File: config.mk
export PLATFORM = asap7
export DESIGN_NAME = mod_updown_counter
export DESIGN_NICKNAME = d
export VERILOG_FILES = /design/src/rtl/mod_counter_pkg.sv /design/src/rtl/mod_counter_next.sv /design/src/rtl/mod_updown_counter.sv
export SDC_FILE = /design/constraint.sdc
export NUM_CORES = 1
export LEC_CHECK = 0
export BUFFER_PORTS_ARGS = -buffer_cell BUFx3_ASAP7_75t_R
export CORE_MARGIN = 2
export CORE_UTILIZATION = 45
export CORNER = BC
export CTS_BUF_LIST = BUFx2_ASAP7_75t_R
export CTS_CLUSTER_SIZE = 16
export DETAILED_ROUTE_END_ITERATION = 10
export PLACE_DENSITY = 0.69
export REMOVE_ABC_BUFFERS = 1
export SETUP_SLACK_MARGIN = 40.0
export SKIP_LAST_GASP = 1
export SLEW_MARGIN = 30
export SYNTH_ARGS = -nofsm -noshare
export SYNTH_HDL_FRONTEND = slang
export SYNTH_SLANG_ARGS = --single-unit
File: constraint.sdc
# times in ps, capacitances in fF
create_clock -name clk -period 360 [get_ports clk]
set_input_delay 18 -clock clk [delete_from_list [all_inputs] [get_ports clk]]
set_output_delay 18 -clock clk [all_outputs]
set_load 5 [all_outputs]
File: src/rtl/mod_counter_pkg.sv
// Shared mode encodings for the up/down counter and its next-state block.
package mod_counter_pkg;

  localparam logic [1:0] MODE_WRAP    = 2'b00;
  localparam logic [1:0] MODE_SAT     = 2'b01;
  localparam logic [1:0] MODE_ONESHOT = 2'b10;

  // 2'b11 is reserved and behaves exactly like wrap.
  typedef enum logic [1:0] {
    ModeWrap    = 2'b00,
    ModeSat     = 2'b01,
    ModeOneshot = 2'b10,
    ModeWrapAlt = 2'b11
  } mode_e;

  function automatic logic is_wrap(logic [1:0] mode);
    return (mode == MODE_WRAP) || (mode == 2'b11);
  endfunction

endpackage

File: src/rtl/mod_counter_next.sv
// Combinational next-count logic: step, end-of-range handling and one-shot completion.
module mod_counter_next
  import mod_counter_pkg::*;
#(
  parameter int unsigned N = 8
) (
  input  logic [N-1:0] q_i,
  input  logic [N-1:0] limit_i,
  input  logic         up_i,
  input  logic [1:0]   mode_i,
  output logic [N-1:0] q_next_o,
  output logic         wrap_evt_o,
  output logic         done_set_o
);

  logic         term;
  logic [N-1:0] step;
  logic [N-1:0] term_val;
  mode_e        mode;

  assign mode     = mode_e'(mode_i);
  assign term     = up_i ? (q_i >= limit_i) : (q_i == '0);
  assign step     = up_i ? (q_i + 1'b1) : (q_i - 1'b1);
  assign term_val = up_i ? limit_i : '0;

  always_comb begin
    q_next_o   = q_i;
    wrap_evt_o = 1'b0;
    done_set_o = 1'b0;
    if (!term) begin
      q_next_o   = step;
      done_set_o = (mode == ModeOneshot) && (step == term_val);
    end else begin
      case (mode)
        ModeWrap, ModeWrapAlt: begin
          q_next_o   = up_i ? '0 : limit_i;
          wrap_evt_o = 1'b1;
        end
        // Already terminal in one-shot: hold and flag completion.
        ModeOneshot: done_set_o = 1'b1;
        default: ;
      endcase
    end
  end

endmodule

File: src/rtl/mod_updown_counter.sv
// Up/down counter with programmable limit, wrap/saturate/one-shot modes and status flags.
module mod_updown_counter
  import mod_counter_pkg::*;
#(
  parameter int unsigned N       = 8,
  parameter logic [N-1:0] LIM_RST = '1
) (
  input  logic         clk,
  input  logic         reset_n,
  input  logic         syn_clr,
  input  logic         load,
  input  logic [N-1:0] d,
  input  logic         en,
  input  logic         up,
  input  logic [1:0]   mode,
  input  logic         lim_wr,
  input  logic [N-1:0] lim_d,
  output logic [N-1:0] q,
  output logic [N-1:0] limit,
  output logic         max_tick,
  output logic         min_tick,
  output logic         wrap_pulse,
  output logic         done
);

  logic [N-1:0] q_q, q_d;
  logic [N-1:0] limit_q, limit_d;
  logic         wrap_q, wrap_d;
  logic         done_q, done_d;

  logic [N-1:0] cnt_next;
  logic         wrap_evt;
  logic         done_set;
  logic         hold;

  mod_counter_next #(
    .N (N)
  ) u_next (
    .q_i        (q_q),
    .limit_i    (limit_q),
    .up_i       (up),
    .mode_i     (mode),
    .q_next_o   (cnt_next),
    .wrap_evt_o (wrap_evt),
    .done_set_o (done_set)
  );

  assign hold = (mode == MODE_ONESHOT) && done_q;

  always_comb begin
    q_d     = q_q;
    done_d  = done_q;
    wrap_d  = 1'b0;
    limit_d = lim_wr ? lim_d : limit_q;
    if (syn_clr) begin
      q_d    = '0;
      done_d = 1'b0;
    end else if (load) begin
      q_d    = d;
      done_d = 1'b0;
    end else if (en && !hold) begin
      q_d    = cnt_next;
      wrap_d = wrap_evt;
      done_d = done_q | done_set;
    end
  end

  always_ff @(posedge clk or negedge reset_n) begin
    if (!reset_n) begin
      q_q     <= '0;
      limit_q <= LIM_RST;
      wrap_q  <= 1'b0;
      done_q  <= 1'b0;
    end else begin
      q_q     <= q_d;
      limit_q <= limit_d;
      wrap_q  <= wrap_d;
      done_q  <= done_d;
    end
  end

  assign q          = q_q;
  assign limit      = limit_q;
  assign max_tick   = (q_q >= limit_q);
  assign min_tick   = (q_q == '0);
  assign wrap_pulse = wrap_q;
  assign done       = done_q;

endmodule
**Word level (Yosys, flattened, before mapping)**

Cells that the tools add are included.

- Add/subtract/negate cells: 2
- $lt $le $gt $ge: 1
- Equality and inequality tests: 4
- Mux-type cells: 19
- Bitwise logic cells: 1
- Reductions and logical operators: 9

Operators by type and width:

| operator | count |
|---|---|
| $mux W8 | 8 |
| $mux W1 | 11 |
| $add A8 B1 Y8 const B | 1 |
| $eq A8 B8 Y1 | 1 |
| $ge A8 B8 Y1 | 1 |
| $logic_not A8 Y1 | 1 |
| $sub A8 B1 Y8 const B | 1 |
| $eq A2 B2 Y1 const B | 2 |
| $ne A4 B4 Y1 const B | 1 |
| $logic_and A1 B1 Y1 | 3 |
| $reduce_bool A3 Y1 | 1 |
| $logic_not A2 Y1 | 1 |
| $reduce_and A2 Y1 | 1 |
| $reduce_or A2 Y1 | 1 |
| $logic_not A1 Y1 | 1 |
| $or A1 B1 Y1 | 1 |

- Bits in registers: 18
- Input port bits: 25
- Logic and storage cells: 40

**Longest topological paths before layout**

Gate-level depths: netlist (run 1).

- Word-level depth: 9
- Gate-level depth with buffers: 10

**Cells and area by module**

Synthesis (run 1) repeated with hierarchy kept, for this count alone.

- Cell total of the unflattened synthesis: 257
- Area, all modules: 30.428 µm²

By module, submodules not included:

| module | times used | cells an instance | area an instance (µm²) |
|---|---|---|---|
| mod_updown_counter | 1 | 117 | 15.761 |
| mod_counter_next | 1 | 140 | 14.667 |

**Least setup slack after synthesis (run 1)**

OpenSTA, ideal clock, no wires.

- Path type: register to register
- From: register q_q[1] (netlist: q[1])
- To: register done_q (netlist: done)
- Data arrival time: 278.1 ps
- Data required time: 345.3 ps
- Setup slack: 67.2 ps
- Cell stages (with the launch flop): 9
- Clock period less this slack: 292.8 ps
- Cell sequence: DFFASRHQNx1 -> INVx1 -> FAx1 -> XOR2x2 -> OR3x1 -> NAND2x1 -> AO32x1 -> AND5x1 -> AO21x1

- Longest elaborated chain between the ends: 9
- Elaborated cells between the ends (all ways): 13

RTL lines:

| item | RTL line | source |
|---|---|---|
| start, declared | mod_updown_counter.sv:26 | `logic [N-1:0] q_q, q_d;` |
| start signal, assigned | mod_updown_counter.sv:75 | `q_q <= q_d;` |
| $sub A8 B1 Y8 or $add A8 B1 Y8 (tied branches) | mod_counter_next.sv:23 | `assign step = up_i ? (q_i + 1'b1) : (q_i - 1'b1);` |
| $mux W8 | mod_counter_next.sv:23 |  |
| $eq A8 B8 Y1 | mod_counter_next.sv:32 | `done_set_o = (mode == ModeOneshot) && (step == term_val);` |
| $logic_and A1 B1 Y1 | mod_counter_next.sv:32 |  |
| $mux W1 * | mod_counter_next.sv:30 | `if (!term) begin` |
| $or A1 B1 Y1 * | mod_updown_counter.sv:64 | `done_d = done_q \| done_set;` |
| $mux W1 * | mod_updown_counter.sv:61 | `end else if (en && !hold) begin` |
| $mux W1 * | mod_updown_counter.sv:58 | `end else if (load) begin` |
| $mux W1 * | mod_updown_counter.sv:55 | `if (syn_clr) begin` |
| end signal, assigned | mod_updown_counter.sv:78 | `done_q <= done_d;` |
| end, declared | mod_updown_counter.sv:29 | `logic done_q, done_d;` |

Every way passes the cells marked *; elsewhere a longest branch is shown, timed or not. The select of a mux whose other input is x is not followed.
A chain may end at the register's enable or synchronous reset.

**Worst setup path in the final report (run 1)**

- From: register q_q[0] (netlist: q[0])
- To: register done_q (netlist: done)

The elaborated chain is that of the path after synthesis.

==> results of run 1 <==
==> worst max-delay path: stages, from the launching register on <==
cell and delay [ps]:
DFFASRHQNx1 68, INVx2 24, FAx1 77, XOR2x2 33, OR3x1 22, NAND2x1 8, AO32x1 18, AND5x1 28
AO21x1 13
==> per-layer routing <==
layer  track usage [%]  up-vias  part of all wire, %
M1                   -      902                    -
M2               13.39     1284                   36
M3               12.23      163                   48
M4               2.224       27                   12
M5               1.662        0                  4.0
M6                   0        0                    0
M7                   0        -                    0
==> how the worst min path moves through the flow <==
stage              from        to  slack (ps)  depth (start not counted)
3_3_place_gp    reset_n      q[2]          23                          1
2_1_floorplan   reset_n  limit[0]          -8                          0
6_report       lim_d[6]  limit[6]           2                          4
3_5_place_dp    reset_n      q[2]          23                          1
4_1_cts         reset_n  limit[4]           2                          3
5_1_grt        lim_d[6]  limit[6]           2                          4
==> state kept, by name (all words and copies together) (netlist names) <==
name	cells
wrap_pulse	1
limit	8
done	1
q	8
==> cell usage in the layout, fill, tap and decap left out, drive strengths merged, types with 2 or more instances in the layout <==
| cell | count |
|---|---|
| XOR2 | 4 |
| OA31 | 2 |
| AO21 | 20 |
| NOR2 | 10 |
| AOI22 | 2 |
| BUF | 60 |
| AND5 | 4 |
| OAI21 | 4 |
| NAND2 | 16 |
| OA21 | 19 |
| AND2 | 6 |
| DFFASRHQN | 18 |
| AOI21 | 6 |
| AO221 | 3 |
| AO32 | 6 |
| TIEHI | 18 |
| OR2 | 7 |
| AND4 | 6 |
| AND3 | 5 |
| OA211 | 6 |
| INV | 33 |
| OR4 | 5 |
| XNOR2 | 12 |
| OR3 | 8 |
==> cell families after synthesis <==
| logic type | after synthesis |
|---|---|
| AOI/OAI and AO/OA | 74 |
| and+or+nand+nor | 70 |
| buffers and inverters | 49 |
| DFF | 18 |
| xor gates and xnor gates | 16 |
| adders and majority gates | 1 |
| other | 1 |
==> stage by stage <==
| step | power (mW) | util (%) | std cells | cell area (µm²) | hold slack [ps] |
|---|---|---|---|---|---|
| after floorplan | 0.2579 | - | 230 | 27.05 | -7.792 |
| after global placement | 0.3079 | 55.78 | 333 | 32.79 | 22.96 |
| after detailed placement | 0.3087 | 55.78 | 333 | 32.79 | 22.54 |
| after CTS | 0.3457 | 57.39 | 346 | 33.74 | 1.697 |
| after global routing | 0.3575 | 57.39 | 346 | 33.74 | 2.111 |
| final | 0.3460 | 57.39 | 346 | 33.74 | 1.808 |
==> power groups by stage <==
stage | logic, mW | clock network (mW) | registers [mW]
6_report | 0.222 | 0.0358 | 0.0881
5_1_grt | 0.230 | 0.0377 | 0.0895
4_1_cts | 0.222 | 0.0359 | 0.0880
3_5_place_dp | 0.219 | 0 | 0.0897
3_3_place_gp | 0.218 | 0 | 0.0895
2_1_floorplan | 0.166 | 0 | 0.0917
==> cell type report <==
cell class,instances,area share [%]
Clock buffer,3,0.6482
Inverter,33,4.365
Tie cell,18,2.334
Multi-Input combinational cell,161,53.24
Sequential cell,18,20.22
Timing Repair Buffer,57,14.35
Tap cell,56,4.840
==> out/qor.txt, run 1 <==
pre-CTS setup slack: 62.96 ps
FILL cells: 343
sequential area share after synthesis: 24.57%
simple-gate share of the synthesized area: 24.09%
end of the critical path: done
Area Growth Syn to Fin: 21.47%
Clock Sinks: 18
DRT Pass-1 Iters: 4
Rows: 28
core box area: 58.79 µm²
synth cell count leaders: INVx1, AO21x1, OA21x2
post-synthesis xor/xnor area fraction: 9.239%
Die H: 11.86 µm
synthesized area per cell: 0.1213 µm²
Compound-Gate Fraction of Synth Area: 30.60%
Yosys top cell area share: 24.57%
Setup crit start: q[0]
PortBufs: 44
vias in the first global route: 2124
main flop type after synthesis: DFFASRHQNx1
crit share post-route: 84.36%
CP Data Required Time: 383 ps
Yosys reg bits: 18
Final Hold Fails: 0
R2R depth: 8
post-synth top area cell: DFFASRHQNx1
setup TNS: 0 ps
CP startpoint kind: register
Mapped Cells: 229
YS warnings: 1
crit path kind: register to register
largest net degree at the start of global routing: 24
Async SR Flop Fraction: 100.0%
hpwl dp: 538.6 µm
reg2reg start: q[0]
adder-cell share of the synthesized area: 0.7349%
Synth Cell Area: 27.78 µm²
area of the multi-input gates: 17.96 µm²
clock latency on the worst-skew pair: 34 ps
most frequent cell after synthesis: INVx1
fin crit period: 303.7 ps
H-tree levels: 1
top cells by area, synth: DFFASRHQNx1, OA21x2, XNOR2x2
Starting Density: 47.25%
end of the worst register-to-register path: done
Final nets: 318
switching share of power: 43.96%
status: completed
fraction of layout cells with a size suffix above 1: 42.07%
I/O pin count: 45
Pwr Density: 10260 mW/mm²
first-pass GRT wire length: 1097 µm
Total GRT Usage: 6.085%
DR WL M3: 336 µm
Pleak: 18.93 nW
Horiz. Die Dim: 11.86 µm
Pint: 0.1939 mW
Post CTS Setup Buffer Count: 0
Routed M2 length: 253 µm
clock skew: 2.726 ps
total grt overflow: 0
Hold WC Path Type: primary input to register
CP max FO: 8
Max-cap violations: 0
Root Buffer: BUFx2
Peak Freq: 3.293 GHz
number of CTS-inserted buffers: 3
via/cell ratio: 6.867
R2R Setup Slk: 56 ps
PostCTS Resize Cnt: 0
Die Area: 140.6 µm²
M4 wire len: 81 µm
combinational share of power: 64.2%
largest family of logic cells by synthesized area: compound AO/OA/AOI/OAI gates
Worst Tran Pin Value: 74.66 ps
share of total power in sequential cells: 25.5%
clock slew at reported path FFs: 24 ps
Finish-stage setup viols: 0
Iter 0 DRT Violations: 50
Worst setup EP type: register
Clock Power Share: 10.4%
setup ws final: 56.32 ps
drt total wl: 699 µm
RSZ-0062 raised after global routing: no
Final Max Tran Viols: 0
CTS tree: done
Final ANT Viol Nets: 0
count of unresolved DRC violations after routing: 0
wire per inst: 2.020 µm
Psw: 0.1521 mW
VDD IR max: 2149 µV
GPL Wtd Cong: 0.5586
antenna diode count: 0
Slew headroom: 76.67%
Longest Clk Path Bufs: 2
CP Data Arrival Time: 327 ps
hold_buf cts: 10
register area: 6.823 µm²
routed vias: 2376
synth unique cells: 40
No activity file was read; power rests on OpenSTA's default activity.
==> inputs of run 2 (changes only) <==
Clock period 360 ps to 280 ps, I/O delays scaled along.
==> run 2 against run 1 <==
Via count increased by 5.6%. Sequential share of layout area decreased by 1.5 points. Critical path depth unchanged. Combinational power increased by 50%. Largest power group unchanged. Highest routed layer unchanged.
==> out/qor.txt, run 2 (synthesis gave the netlist of run 1 again) <==
Iter 0 DRT Violations: 43
Worst Tran Pin Value: 68.20 ps
Finish-stage setup viols: 0
I/O pin count: 45
Total GRT Usage: 6.190%
largest net degree at the start of global routing: 23
FILL cells: 354
Pleak: 21.38 nW
CP Data Arrival Time: 265 ps
PortBufs: 44
Final nets: 343
Final Max Tran Viols: 0
Starting Density: 47.25%
Area Growth Syn to Fin: 31.08%
crit-path cells: INVx2, FAx1, BUFx3, OR4x1, NAND2x1, AO32x1, AND5x1, AO21x1
clock skew: 2.304 ps
wire per inst: 1.946 µm
RSZ-0062 raised after global routing: yes
Root Buffer: BUFx2
Pwr Density: 13210 mW/mm²
clock latency on the worst-skew pair: 33 ps
hpwl dp: 538.7 µm
VDD IR max: 2764 µV
M4 GRT Util: 2.455%
Clock Sinks: 18
Die Area: 140.6 µm²
max incr delay on CP: 57 ps
first-pass GRT wire length: 1118 µm
CP Data Required Time: 303 ps
count of unresolved DRC violations after routing: 0
Max-cap violations: 0
Final Hold Fails: 0
core box area: 58.79 µm²
commonest non-fill, non-tap cell in the layout: BUFx3
clock slew at reported path FFs: 23 ps
Rows: 28
CP max FO: 5
GR Util M2: 12.82%
routed vias: 2510
Peak Freq: 4.125 GHz
Total Power: 0.4811 mW
Die H: 11.86 µm
pre-CTS setup slack: 13.34 ps
GPL Wtd Cong: 0.5500
slowest cell on the critical path: FAx1
Horiz. Die Dim: 11.86 µm
Longest Clk Path Bufs: 2
number of CTS-inserted buffers: 3
antenna diode count: 0
crit share post-route: 86.58%
total grt overflow: 0
H-tree levels: 1
DRT Pass-1 Iters: 2
via/cell ratio: 6.765
most frequent cells in the layout: BUFx3, INVx1, OA21x2, AO21x1
M3 global-route usage: 12.98%
fraction of layout cells with a size suffix above 1: 47.30%
status: completed
vias in the first global route: 2244
Slew headroom: 78.69%
CTS tree: done
Hold WC Path Type: primary input to register
dpl cell area: 33.23 µm²
Final ANT Viol Nets: 0
Finished Cell Area: 36.41 µm²
global routing's busiest layer: M3
drt total wl: 722 µm
setup ws final: 37.56 ps
Worst setup EP type: register
crit path kind: register to register
fin crit period: 242.4 ps
CP startpoint kind: register
-- run 2: cell types whose count changed in the layout (fill, tap and decap cells not counted), sizes merged --
cell / before / now
OA31: 2 / 3
BUF: 60 / 84
-- run 2: report_power, final --
part	switching [mW]	internal, mW	total, mW
Clock	0.0299	0.0147	0.0446
Combinational	0.159	0.175	0.334
Sequential	0.0143	0.0883	0.103
Total	0.203	0.278	0.481
-- run 2: path summary, 6_finish.rpt --
| path | start | end | depth (start not counted) | slack, ps |
|---|---|---|---|---|
| setup / recovery | q[1] | done | 8 | 38 |
| hold reg to reg | limit[3] | limit[3] | 2 | 56 |
| max in group asynchronous | reset_n | limit[1] | 3 | 235 |
| hold / removal | lim_d[4] | limit[4] | 3 | 1 |
| setup reg to reg | q[1] | done | 8 | 38 |
| min in group asynchronous | reset_n | q[4] | 3 | 9 |
-- run 2: worst max-delay path, delay by kind of cell, from the launching register on --
kind / cells / cell delay [ps]
compound gates: 2 / 32
fa+ha+maj: 1 / 57
buf+inv: 2 / 33
flops: 1 / 48
simple gates: 3 / 62
-- run 2: metrics by stage --
step / instances / hold slack, ps / util [%] / TNS (ps)
finish: 371 / 0.9672 / 61.93 / 0
global route: 371 / 0.1674 / 61.93 / 0
CTS: 358 / 0.5271 / 59.52 / 0
detailed placement: 338 / 18.13 / 56.52 / 0
global placement: 338 / 18.13 / 56.52 / 0
floorplan: 230 / -11.79 / - / -13.32
-- run 2: final cells by class --
class,count,area (µm²),share of cell area (%)
Sequential cell,18,6.823,18.74
Timing Repair Buffer,81,7.100,19.50
Tie cell,18,0.7873,2.163
Inverter,33,1.487,4.085
Tap cell,56,1.633,4.485
Multi-Input combinational cell,162,18.36,50.42
Clock buffer,3,0.2187,0.6007
-- run 2: repair_timing --
action | CTS | global route
hold buffers | 10 | 1
gates resized for setup | 2 | 1
cloned | 1 | 0
setup buffers | 6 | 12
hold endpoints to repair | 26 | 1
pin swaps | 3 | 9
setup endpoints to repair | 8 | 7
-- run 2: per-layer routing --
layer  wire [µm]  part of all wire [%]
M2           251                    35
M7             0                     0
M6             0                     0
M5            28                   3.9
M3           359                    50
M4            83                    11
